$ cat src/rtl/wsp_pkg.sv
// rtl/wsp_pkg.sv - shared WSP types and WIR opcode constants
package wsp_pkg;

   typedef enum logic [2:0] {
      ST_IDLE,
      ST_CAPTURE,
      ST_SHIFT,
      ST_UPDATE,
      ST_DONE,
      ST_ABORT
   } wir_state_e;

   localparam int WIR_LEN_DEF = 3;

   localparam logic [WIR_LEN_DEF-1:0] OP_BYPASS = 3'b111;
   localparam logic [WIR_LEN_DEF-1:0] OP_EXTEST = 3'b001;
   localparam logic [WIR_LEN_DEF-1:0] OP_INTEST = 3'b010;

endpackage

$ cat src/rtl/wir_loader.sv
// rtl/wir_loader.sv - capture/shift/update sequencer for the WIR chain
module wir_loader
   import wsp_pkg::*;
#(
   parameter int WIR_LEN = WIR_LEN_DEF,
   parameter int CNT_W   = $clog2(WIR_LEN + 1)
) (
   input  logic               WRCK,
   input  logic               WRSTN,
   input  logic               start,
   input  logic               abort,
   input  logic [WIR_LEN-1:0] instr,
   input  logic               wir_so,
   output logic               wir_capture,
   output logic               wir_shift,
   output logic               wir_update,
   output logic               wir_si,
   output logic               select_wir,
   output logic               busy,
   output logic               done,
   output logic               aborted,
   output logic [WIR_LEN-1:0] captured
);

   wir_state_e         state_q;
   wir_state_e         state_d;
   logic [WIR_LEN-1:0] sh_q;
   logic [WIR_LEN-1:0] sh_d;
   logic [CNT_W-1:0]   cnt_q;

   always_comb begin
      state_d = state_q;
      sh_d    = sh_q;
      case (state_q)
         ST_IDLE: begin
            if (start) begin
               state_d = ST_CAPTURE;
               sh_d    = instr;
            end
         end
         ST_CAPTURE: state_d = abort ? ST_ABORT : ST_SHIFT;
         ST_SHIFT: begin
            if (abort) begin
               state_d = ST_ABORT;
            end else begin
               sh_d = sh_q >> 1;
               if (cnt_q == CNT_W'(WIR_LEN - 1)) state_d = ST_UPDATE;
            end
         end
         ST_UPDATE: state_d = ST_DONE;
         default:   state_d = ST_IDLE;
      endcase
   end

   // Outputs are decoded from the next state so each flop holds its value for the whole state.
   always_ff @(posedge WRCK or negedge WRSTN) begin
      if (!WRSTN) begin
         state_q     <= ST_IDLE;
         sh_q        <= '0;
         cnt_q       <= '0;
         captured    <= '0;
         wir_capture <= 1'b0;
         wir_shift   <= 1'b0;
         wir_update  <= 1'b0;
         wir_si      <= 1'b0;
         select_wir  <= 1'b0;
         busy        <= 1'b0;
         done        <= 1'b0;
         aborted     <= 1'b0;
      end else begin
         state_q <= state_d;
         sh_q    <= sh_d;
         if (state_q == ST_IDLE && start) begin
            cnt_q    <= '0;
            captured <= '0;
         end else if (state_q == ST_SHIFT && !abort) begin
            for (int i = 0; i < WIR_LEN; i++) begin
               if (cnt_q == CNT_W'(i)) captured[i] <= wir_so;
            end
            cnt_q <= cnt_q + CNT_W'(1);
         end
         wir_capture <= (state_d == ST_CAPTURE);
         wir_shift   <= (state_d == ST_SHIFT);
         wir_update  <= (state_d == ST_UPDATE);
         wir_si      <= (state_d == ST_SHIFT) && sh_d[0];
         select_wir  <= (state_d == ST_CAPTURE) || (state_d == ST_SHIFT) ||
                        (state_d == ST_UPDATE)  || (state_d == ST_ABORT);
         busy        <= (state_d == ST_CAPTURE) || (state_d == ST_SHIFT) ||
                        (state_d == ST_UPDATE);
         done        <= (state_d == ST_DONE);
         aborted     <= (state_d == ST_ABORT);
      end
   end

endmodule
$ cat config.mk
export PLATFORM = ihp-sg13g2
export DESIGN_NAME = wir_loader
export DESIGN_NICKNAME = d
export VERILOG_FILES = /design/src/rtl/wsp_pkg.sv /design/src/rtl/wir_loader.sv
export SDC_FILE = /design/constraint.sdc
export NUM_CORES = 1
export LEC_CHECK = 0
export ABC_AREA = 1
export CAP_MARGIN = 20
export CORE_MARGIN = 22
export CORE_UTILIZATION = 30
export CTS_CLUSTER_DIAMETER = 80
export CTS_CLUSTER_SIZE = 8
export DETAILED_ROUTE_END_ITERATION = 8
export DONT_BUFFER_PORTS = 1
export PLACE_DENSITY = 0.44
export SLEW_MARGIN = 20
export SYNTH_ARGS = -nofsm -noshare
export SYNTH_HDL_FRONTEND = slang
export SYNTH_SLANG_ARGS = --single-unit
$ cat constraint.sdc
create_clock -name WRCK -period 2.15 [get_ports WRCK]
set_input_delay 0.1075 -clock WRCK [delete_from_list [all_inputs] [get_ports WRCK]]
set_output_delay 0.1075 -clock WRCK [all_outputs]
set_load 0.01 [all_outputs]
# == Yosys cells after proc, flatten, opt, wreduce, memory -nomap -nowiden ==
# Cells that the tools add are included.
# classes
mux,15
add_sub_neg,1
n_reduce_logical,18
n_eq_ne,12
# op_table
op,count
$mux 3,8
$eq 3x2->1 const B,4
$pmux 3 s4,1
$reduce_bool 2->1,5
$eq 3x1->1 const B,2
$eq 3x3->1 const B,2
$pmux 3 s2,1
$reduce_and 2->1,3
$mux 2,2
$ne 2x2->1 const B,2
$logic_and 1x1->1,3
$logic_not 3->1,1
$logic_or 1x1->1,3
$mux 1,3
$reduce_and 3->1,1
$add 2x1->2 const B,1
$eq 2x1->1 const B,1
$eq 2x2->1 const B,1
$logic_not 2->1,1
$logic_not 1->1,1
# word_totals
reg_bits,19
inputBits,8
elab_cells,61

# == Longest topological paths before layout ==
# Gate-level depths: netlist of the first run.
# depth
depth_word,8
depth_mapped,7

# == Worst setup path after synthesis of the first run ==
# OpenSTA, ideal clock, no wires.
# synth_path
kind,register to register
start,register state_q[1]
end,register wir_si
slack_ns,1.378
path_stages_with_launch,7
required_time_ns,2.030
t_arrival_ns,0.652
synth_period_minus_slack_ns,0.772
path_cell_list,dfrbpq_1 inv_2 nand3_1 buf_4 nor2b_2 nand2_2 nor2_1
# synth_via
elab_chain_cells,5
word_cells_on_any_way,11
cone_classes,4 x eq/ne; 5 x mux; 2 x reduce/logical
# synth_lines
item,line_no,rtl
start: declaration,wir_loader.sv:25,wir_state_e state_q;
start signal: assignment,wir_loader.sv:71,state_q <= state_d;
$mux 3,wir_loader.sv:47,if (cnt_q == CNT_W'(WIR_LEN - 1)) state_d = ST_UPDATE;
$mux 3,wir_loader.sv:43,if (abort) begin
$pmux 3 s4,wir_loader.sv:34,case (state_q)
$eq 3x2->1,wir_loader.sv:85,wir_si <= (state_d == ST_SHIFT) && sh_d[0];
$logic_and 1x1->1 *,wir_loader.sv:85,
end signal: assignment,wir_loader.sv:85,
end: declaration,wir_loader.sv:17,"output logic wir_si,"
# Mark *: on every way between the ends. The rest lies on a longest branch, timed or not.
# A chain may end at the register's enable or synchronous reset.

# == Worst setup path in the final report of the first run ==
# layout_path
start,register state_q[0]
end,register wir_si
# The elaborated chain is that of the path after synthesis.

==> results.txt, run 1 <==
The run finished with clean final reports. The number of nets in the synthesized netlist is 104. The post-CTS clock slew at the launch and capture registers of the worst setup and hold paths came out at 40 ps. From left edge to right edge, the die measures 116 um. The critical path data arrival time is 1110 ps.

The launch point of the worst reg-to-reg path is state_q[0]. The final weighted congestion of routability-driven global placement is 0.491. Relative to the synthesized area, the layout overhead comes to 5.57%. The number of unique standard cell types used by synthesis was 17. The total leakage power is 206 nW, and the detailed-route wire length per cell is 24.3 um. The yosys synthesis warning count was 1. The tools report the final-report hold violation count as 0. Across all register-to-register paths, the minimum setup slack is 1120 ps. The tree is rooted in a sg13g2_buf_4. The tools report the category of the worst setup path launch point as a flip-flop. The aggregate global routing overflow was 0. Biggest area consumer among synthesized cells: sg13g2_dfrbpq_1.

The first-pass GRT wire length was 3890 um. After synthesis, the most frequently instantiated cells are sg13g2_dfrbpq_1 (19), sg13g2_nand2_1 (19), sg13g2_inv_1 (13). Worst-case clock buffer depth: 2. The pre-antenna-repair detailed-routing pass consisted of 4 iterations. The aggregate global-route resource usage was 0.0284; the TritonCTS buffer count was 5. The critical path starts at state_q[0]. Setup total negative slack on the finished layout was measured at 0 ps. The logs give 112 for the total number of nets in the final design and 0.000792 W for the cell internal power dissipation. Buffers placed on the I/O ports in this run total 0. The tools report the core outline area as 4900 sq um.

Count of unresolved DRC violations after routing: 0. In this run the critical register-to-register path is captured at wir_si. The floorplan has 18 rows. By area the synthesized netlist is led by sg13g2_dfrbpq_1 (60%), sg13g2_nand2_1 (8.8%), sg13g2_nand3_1 (4.6%). The final number of max-transition violations was 0. The critical path is of the reg2reg type.

Static timing analysis puts the maximum clock frequency at 968 MHz. The worst hold path belongs to the class in2reg. Sequential group share of total power: 0.655. The max-fanout violation count came out at 0.

In the synthesized netlist the dominant register cell turns out to be sg13g2_dfrbpq_1. Once routing completed, OpenROAD measured the worst setup slack at 1120 ps. The net load switching power is 0.000255 W. The total number of clock tree sinks came out at 19. The max-capacitance violation count was 0; the antenna violation net count after detailed routing was 0.

For the sequential area share after synthesis, the log shows 0.595. STA classifies the critical path endpoint as a flip-flop. After technology mapping, the gate count stands at 96. For the worst flop-to-flop path, the logic depth is 6. The relative max-transition margin came out at 0.915. The initial core utilization is 0.319, and the amount of wire on Metal3 after detailed routing is 1260 um.

The run gives 0 as the setup violation total in the final timing report. Summed over all layers, the routed wires come to 2510 um. The proportion of power drawn by the clock network is 0.159. Once detailed placement completed, the half-perimeter wirelength came to 1910 um.

The run gives 11 as the number of design-rule violations left by the first detailed-router iteration. In this run the mean area of a mapped cell was 16.3 sq um. The tools report the largest net degree at the start of global routing as 20.

The fraction of final layout cells sized beyond drive strength 1 works out to 0.155. The die is 116 um tall. The routed design uses 5 um of Metal4 wire. The critical path ends at wir_si.

The synthesized netlist occupies a cell area of 1560 sq um. The share of the cycle needed by the critical path after routing works out to 0.481. At the placement stage, the worst setup path has a slack of 1150 ps. For the worst-skew pair, the clock arrives at the later sink with an insertion delay of 190 ps. The switching part of the total came out at 0.244.

The flow inserted 0 tap cells. The repair_antennas step left the layout with diodes totalling 0. Part of the power in combinational logic: 0.187.

Length of routed wiring on Metal2: 1250 um. Pin placement for this block handled 19 I/O pins. IR analysis of the VDD net gives a maximum drop of 3.21 mV. The number of instances on the worst hold path works out to 1. Power spread over the standard cell area amounts to 634 nW/um^2. The post-CTS repair timing setup buffer count is 0, and the final setup skew is 4.02 ps. For the pin with the worst max-slew slack, the measured transition is 214 ps. The post-layout minimum cycle time is 1030 ps. The number of flip-flops and latches in the synthesized netlist was 19; the top-area cell type share of the netlist area was 0.595.

In this run the number of H-tree levels came out at 2. TritonCTS built the clock tree. Using the TritonRoute via totals, the vias-per-cell ratio works out to 5.63. Setup repair after global routing left no endpoint under its margin. The logs give 580 for the total via count after detailed routing and 13500 sq um for the die outline area.

The number of antenna violations at the first check in global routing was 0; the endpoint required time on the critical path was 2230 ps. The via count of the first global-routing pass was 624; the peak fanout along the critical path was 6.
-- critical path, stage by stage (launching register included) --
cell	delay (ps)
sg13g2_dfrbpq_1	210
sg13g2_nor2_2	130
sg13g2_nand3_1	230
sg13g2_buf_1	160
sg13g2_nor2b_2	110
sg13g2_nand2_2	40
sg13g2_nor2_1	30
-- cells by family (layout without fill, tap and decap cells) --
kind of cell | after synthesis | in the layout | synth area share
AND/OR/NAND/NOR | 53 | 53 | 0.294
flip-flops | 19 | 19 | 0.595
buffers and inverters | 15 | 22 | 0.0592
AO/OA/AOI/OAI | 9 | 9 | 0.0522
-- worst min path at each step --
stage,from,end
floorplan,abort,state_q[1]
CTS,abort,busy
detailed placement,abort,state_q[1]
finish,abort,busy
global placement,abort,state_q[1]
global route,WRSTN,cnt_q[1]
-- per-layer routing --
metal / up-vias / part of all wire / global-route usage
Metal1: 329 / - / -
Metal2: 249 / 0.50 / 0.0589
Metal3: 2 / 0.50 / 0.0546
Metal4: 0 / 0.0020 / 0
Metal5: - / 0 / 0
-- layout by cell type (no fill, tap or decap) --
cell type,Yosys,layout
sg13g2_dlygate4sd3_1,0,1
sg13g2_nor2b_2,2,2
sg13g2_nand4_1,1,1
sg13g2_inv_2,1,1
sg13g2_nor3_2,1,1
sg13g2_buf_1,0,1
sg13g2_nor2_1,9,9
sg13g2_o21ai_1,8,8
sg13g2_nor2_2,4,4
sg13g2_dfrbpq_1,19,19
sg13g2_nand2b_1,1,1
sg13g2_nand2_1,19,19
sg13g2_nor2b_1,4,4
sg13g2_or2_1,1,1
sg13g2_nand2_2,3,3
sg13g2_a21oi_1,1,1
sg13g2_inv_1,13,14
sg13g2_nand3_1,8,8
sg13g2_buf_4,1,5
-- per-stage QoR --
stage | utilization | std cells | area [sq um] | hold WS, ps | power (W)
2_1_floorplan | - | 96 | 1560 | 169 | 0.000846
3_3_place_gp | 0.318 | 96 | 1560 | 178 | 0.000893
3_5_place_dp | 0.318 | 96 | 1560 | 176 | 0.000890
4_1_cts | 0.337 | 103 | 1650 | 7.52 | 0.00106
5_1_grt | 0.337 | 103 | 1650 | 3.40 | 0.00112
6_report | 0.337 | 103 | 1650 | 5.44 | 0.00105
-- flip-flops by register name, indices dropped and copies added (netlist names) --
register and count:
wir_shift 1, cnt_q 2, state_q 3, aborted 1, wir_si 1, sh_q 3, select_wir 1, busy 1
done 1, captured 3, wir_capture 1, wir_update 1
-- cell type report --
| class | count | area, sq um |
|---|---|---|
| clock buffer | 5 | 72.6 |
| clock inverter | 1 | 5.44 |
| fill | 336 | 3250 |
| inverter | 14 | 78.0 |
| multi-input combinational | 62 | 541 |
| sequential | 19 | 931 |
| timing repair buffer | 2 | 23.6 |
-- power by group through the flow --
stage / Combinational [W] / Sequential [W] / Clock, W
after global routing: 0.000227 / 0.000697 / 0.000191
after floorplan: 0.000166 / 0.000680 / 0
after global placement: 0.000197 / 0.000696 / 0
after CTS: 0.000197 / 0.000692 / 0.000172
final: 0.000196 / 0.000686 / 0.000166
after detailed placement: 0.000193 / 0.000697 / 0
-- what timing repair did --
item,4_1_cts,5_1_grt
gates resized for setup,0,0
hold endpoints to repair,1,0
hold buffers,1,0
No activity file was read; power rests on OpenSTA's default activity.
==> run 2, diff against run 1 <==
Settings changed: PLACE_DENSITY 0.44 to 0.46.
Clock period 2.15 ns to 0.95 ns, I/O delays scaled along.
==> run 2 against run 1 <==
  * Count of clock-buffer cells in the layout stayed put
  * Core utilization grew 3.0 points
  * Non-clock buffer count is 13 higher
  * Critical path depth shrank 1
  * Die area stayed put
  * Sequential power rose by 120%
  * Worst setup slack got worse by 1000 ps
  * Sequential cell count unchanged
  * Register-to-register slack worse by 1000 ps
==> results.txt, run 2 (synthesis results as in run 1) <==
After routing, the total negative slack on setup checks comes to 0 ps. The run gives 1170 MHz as the highest achievable clock rate. The run gives 92.2 ps as the post-route worst setup slack. The logs give 0.319 for the initial core utilization and 0.491 for the final weighted congestion of routability-driven global placement. The largest registers in the layout are captured: 3 flops, sh_q: 3 flops, state_q: 3 flops. The later pin in the worst-skew pair is clocked with a latency of 180 ps. The final-report hold violation count was 0; the endpoint required time on the critical path was 1020 ps. The relative max-transition margin is 0.908. The tools report the top-level port count as 19.

In this run the deepest clock path goes through 2 buffers. Timing analysis after detailed placement gives a worst setup slack of 64.8 ps. The slowest stage of the critical path is the sg13g2_dfrbpq_1 cell. Path type of the worst setup path: reg2reg. Entering global routing, the biggest net connects 20 pins. The tightest hold path in the finished design has a slack of 0.754 ps. The max-fanout violation count is 0, and the count of buffers from port buffering is 0.

The floorplan die height was 116 um; the final number of max-transition violations was 0. After floorplanning, the core was divided into 18 placement rows. The filler cells instantiated in the layout total 325. STA classifies the critical path endpoint as a flip-flop. TritonCTS built the clock tree.

In this run the static leakage power is 200 nW. Setup violations remaining at the end of the flow were counted as 0. Summing all placed instances gives a cell area of 1580 sq um. For the pin with the worst max-slew slack, the measured transition is 231 ps. The run gives 544 sq um as the multi-input logic area. The area overhead of the layout relative to synthesis was 15.0%.

Total number of H-tree levels: 2. After detailed routing, the total wire length is 2610 um. For this design the ratio of total power to cell area is 1350 nW/um^2.

The first TritonRoute pass finished after 3 iterations. The critical path goes through inv_2 -> nand3_1 -> buf_2 -> nand2_1 -> o21ai_1. The number of design-rule violations left by the first detailed-router iteration was 11. The worst hold path class was in2reg. 0 antenna diodes ended up in the layout. For the via count of the first global-routing pass, the log shows 650.

The count of unresolved DRC violations after routing came out at 0. The root buffer selected by CTS is sg13g2_buf_4. The run finished with clean final reports.

Using the TritonRoute via totals, the vias-per-cell ratio works out to 5.27. For the maximum vdd ir drop, the log shows 8.07 mV. Clock-pin slew was measured on the worst setup and hold paths at 40 ps. Once detailed placement completed, the half-perimeter wirelength came to 1970 um. The tools report the first-pass GRT wire length as 4050 um.

In the final design database the tool counted 125 nets. The antenna violation net count after detailed routing is 0. CTS saw 19 sinks. The library cells used most frequently in the layout, excluding fill and tap cells, are sg13g2_nand2_1 (19), sg13g2_dfrbpq_1 (19), sg13g2_inv_1 (14). After routing the design area is 1800 sq um. Summing over every cut layer, the via total after detailed routing is 611. After global routing the overflow that remains totals 0. Counting the buffers created by CTS gives 5. Delay of the slowest critical-path stage: 220 ps. STA classifies the critical path startpoint as a flip-flop. Dividing the detail-routed wire length by the instance count gives 22.5 um. Across the placement rows, the number of tap cells is 0. Number of antenna violations at the first check in global routing: 0. Setup repair after global routing could not meet its margin everywhere.

The die is 116 um wide. Core outline area: 4900 sq um. The peak fanout along the critical path was 7; the aggregate global-route resource usage was 0.0284. Data on the critical path arrives at its endpoint at 920 ps. The fraction of final layout cells sized beyond drive strength 1 was 0.164. The run gives 1.42 ps as the final setup skew. The share of the cycle needed by the critical path after routing was 0.903. For the die outline area, the log shows 13500 sq um.

Max-cap violations in this run came to 0. The routed design could run at a clock period as short as 858 ps. Summing all flip-flop and latch instances after layout gives 931 sq um.
-- run 2: worst max-delay path: cells and delay by family (launching register included) --
family	cells	cell delay [ps]
simple gates	2	220
buf+inv	2	220
flops	1	220
compound gates	1	70
-- run 2: final timing paths --
check / startpoint / to / slack [ps] / cells past startpoint
setup / recovery: state_q[1] / captured[1] / 90 / 5
hold / removal: abort / wir_update / 0.8 / 3
setup reg to reg: state_q[1] / captured[1] / 90 / 5
hold reg to reg: sh_q[2] / sh_q[2] / 310 / 2
max in group asynchronous: WRSTN / done / 130 / 3
min in group asynchronous: WRSTN / sh_q[2] / 500 / 2
-- run 2: cell type report --
type / count / share of cell area
Timing Repair Buffer: 15 / 0.0928
Clock inverter: 1 / 0.00303
Clock buffer: 5 / 0.0404
Multi-Input combinational cell: 62 / 0.303
Sequential cell: 19 / 0.518
Inverter: 14 / 0.0434
-- run 2: power by group --
group / switching [W] / internal [W]
Sequential: 0.000110 / 0.00143
Combinational: 0.000317 / 0.000211
Clock: 0.000168 / 0.000196
-- run 2: repair_timing --
action                                  4_1_cts  5_1_grt
hold endpoints to repair                     31        0
setup buffers                                 0        2
hold buffers                                  6        0
endpoints found under the setup margin        0       15
gates resized for setup                       0        3
-- run 2: through the flow --
| step | utilization | instances | total power, W |
|---|---|---|---|
| floorplan | - | 96 | 0.00191 |
| global placement | 0.322 | 99 | 0.00205 |
| detailed placement | 0.322 | 99 | 0.00205 |
| CTS | 0.358 | 111 | 0.00245 |
| global route | 0.367 | 116 | 0.00260 |
| finish | 0.367 | 116 | 0.00244 |
-- run 2: layer usage --
layer | share of wire | track usage | up-vias | wire (um)
Metal1 | - | - | 357 | -
Metal2 | 0.54 | 0.0693 | 254 | 1400
Metal3 | 0.46 | 0.0471 | 0 | 1210
Metal4 | 0 | 0 | 0 | 0
Metal5 | 0 | 0 | - | 0
==> run 3, diff against run 2 <==
Settings changed: ABC_AREA 1 to 0, PLACE_DENSITY 0.46 to 0.44.
Clock period 0.95 ns to 1.1 ns, I/O delays scaled along.
==> run 3 against run 2 <==
  * Combinational power fell by 37%
  * Critical endpoint is now captured[0]
  * Global-route usage about the same
  * Largest power group unchanged
  * Total power down 22%
==> results.txt, run 3 <==
After clock tree synthesis, the clock-pin slew on the worst setup and hold paths is 60 ps. For the total number of nets in the final design, the log shows 98. The final wirelength was 2420 um; the number of instances on the worst hold path was 2. First-pass GRT wire length: 3610 um. The setup path with the least slack is of type reg2reg. The die covers 12900 sq um. The share of the cycle needed by the critical path after routing was 0.878; the top-level port count was 19. The peak fanout along the critical path was 7.

Dividing the detail-routed via count by the number of cells gives 6.45. The via count of the first global-routing pass came out at 557. At the pin with the least slew margin, the transition time is 239 ps. In this run the static leakage power is 198 nW. The run gives 574 as the total via count after detailed routing. TritonCTS buffer count: 5. Measured along the x axis, the die boundary spans 113 um.

The top cell types in the final layout, fill and taps aside, are sg13g2_dfrbpq_1 (19), sg13g2_inv_1 (7), sg13g2_nand3_1 (7). Fill cells in the final layout number 311. The most used flip-flop cell after synthesis is sg13g2_dfrbpq_1. The logs give 1 for the yosys synthesis warning count and 4 for the number of detailed-route iterations in the first pass. Walking the worst path, the cells encountered are nor2b_2 -> nand4_1 -> mux2_1 -> and2_1.

In the post-synthesis netlist, the biggest area contributors are sg13g2_dfrbpq_1 (64%), sg13g2_nand3_1 (4.4%), sg13g2_o21ai_1 (3.1%). In this run the core area contains 18 standard-cell rows. The largest individual stage delay along the critical path comes from the cell sg13g2_dfrbpq_1. Compared with the post-synthesis result, the final layout area differs by 11.2%. Endpoint class of the critical path: a flip-flop.

The aggregate global-route resource usage is 0.0281, and the delay of the slowest critical-path stage is 240 ps. The final-report hold violation count was 0; the number of design-rule violations left by the first detailed-router iteration was 25. The setup TNS after final layout is 0 ps. The logs give 20 for the largest net degree at the start of global routing and 7.39 ps for the final setup skew.

Prior to clock tree synthesis, the placed netlist has a worst setup slack of 146 ps. In the post-route analysis, the smallest setup slack over all paths is 134 ps. Final number of max-transition violations: 0.

The number of antenna violations at the first check in global routing was 0; the fraction of final layout cells sized beyond drive strength 1 was 0.101. From bottom edge to top edge, the die measures 113 um. The worst hold path class is in2reg. The run finished with clean final reports. The wire-length estimate of the detail-placed layout is 1760 um. Most numerous cell in the Yosys netlist: sg13g2_dfrbpq_1.

The count of buffers from port buffering was 0. Across the VDD grid, the largest voltage drop is 3.64 mV. No sink is reached through more buffers than the 2 on the longest clock path. The number of cell instances on the worst register-to-register path was 4. The logs give 0.644 for the sequential area share after synthesis and 0 for the setup violation total in the final timing report.

The run gives 0 as the count of unresolved DRC violations after routing. Setup repair after global routing left no endpoint under its margin. STA classifies the critical path startpoint as a flip-flop. The library cell used most frequently in the layout, excluding fill and tap cells, is sg13g2_dfrbpq_1. The total number of clock tree sinks came out at 19.

Summed over all layers, the global routing overflow is 0. The highest achievable clock rate was 1040 MHz; the max-fanout violation count was 0. The top-area cell type share of the netlist area is 0.644, and the combined flip-flop and latch cell area is 931 sq um. The detailed-route wire length per cell was 27.2 um. 0 antenna diodes ended up in the layout.

By count the netlist is led by sg13g2_dfrbpq_1 (19), sg13g2_nand3_1 (7), sg13g2_inv_1 (6). The netlist area before placement is 1440 sq um, and the antenna violation net count after detailed routing is 0. After layout, the design draws a total of 0.00191 W. Averaged over all synthesized cells, the footprint is 19.5 sq um. STA puts the critical path data required time at 1180 ps. The relative max-transition margin was 0.905. The post-layout minimum cycle time was 966 ps.

For the max-capacitance violation count, the log shows 0. The final weighted congestion of routability-driven global placement was 0.466. The core region is 4700 sq um. The tools report the critical path data arrival time as 1050 ps. The root buffer cell chosen for the clock tree is sg13g2_buf_2. The H-tree was split into 2 levels. Counting every net in the synthesized netlist gives 82.

The initial core utilization is 0.307. The largest registers in the layout are captured: 3 flops, sh_q: 3 flops, state_q: 3 flops. The synthesized netlist contains 21 unique library cells. After clock tree synthesis, the repair step resized 0 gates. At the later pin of the worst-skew pair, clock insertion delay measures 190 ps. The biggest area consumer among synthesized cells was sg13g2_dfrbpq_1.

TritonCTS built the clock tree. Summing all multi-input logic gate instances after layout gives 481 sq um. The power per cell area works out to 1190 nW/um^2.

The synthesized design contains 19 register bits. Synthesis produced 74 cells. The flow inserted 0 tap cells.
-- run 3: area by class of cell --
class / instances / share of cell area
Multi-Input combinational cell: 49 / 0.299
Inverter: 6 / 0.0203
Timing Repair Buffer: 9 / 0.0689
Sequential cell: 19 / 0.580
Clock inverter: 1 / 0.00339
Clock buffer: 5 / 0.0282
-- run 3: repair_timing --
action / 4_1_cts / 5_1_grt
endpoints found under the setup margin: 0 / 0
hold buffers: 5 / 0
endpoints found under the hold margin: 23 / 0
setup buffers: 0 / 0
-- run 3: metrics by stage --
stage                      util  area (sq um)  hold slack [ps]  std cells
after floorplan               -          1440              152         74
after global placement    0.309          1450              162         75
after detailed placement  0.309          1450              164         75
after CTS                 0.337          1580             25.0         86
after global routing      0.341          1610             16.3         89
final                     0.341          1610             29.5         89
-- run 3: final timing paths --
check / to / from / slack [ps]
max: captured[0] / state_q[1] / 130
min: wir_capture / start / 30
max reg2reg: captured[0] / state_q[1] / 130
min reg2reg: sh_q[2] / sh_q[2] / 300
max in group asynchronous: cnt_q[0] / WRSTN / 310
min in group asynchronous: wir_update / WRSTN / 480
-- run 3: cells by family (layout without fill, tap and decap cells) --
family	Yosys count	in the layout	synth area share
simple gates	36	36	0.229
flops	19	19	0.644
compound gates	10	10	0.0691
buf+inv	6	21	0.0226
mux	2	2	0.0251
xor+xnor	1	1	0.0101
-- run 3: report_power, final --
group | internal (W) | total [W] | switching [W]
logic | 0.000158 | 0.000331 | 0.000173
clock network | 0.0000929 | 0.000231 | 0.000138
registers | 0.00123 | 0.00135 | 0.000116
total | 0.00148 | 0.00191 | 0.000428
-- run 3: worst max-delay path: cells and delay by family, from the launching register on --
kind | cells | cell delay, ps
muxes | 1 | 160
and+or+nand+nor | 3 | 450
DFF | 1 | 240
-- run 3: per-layer routing --
layer   up-vias  wire [um]  track usage
Metal1      296          -            -
Metal2      262       1260       0.0760
Metal3       16       1070       0.0409
Metal4        0         93            0
Metal5        -          0            0
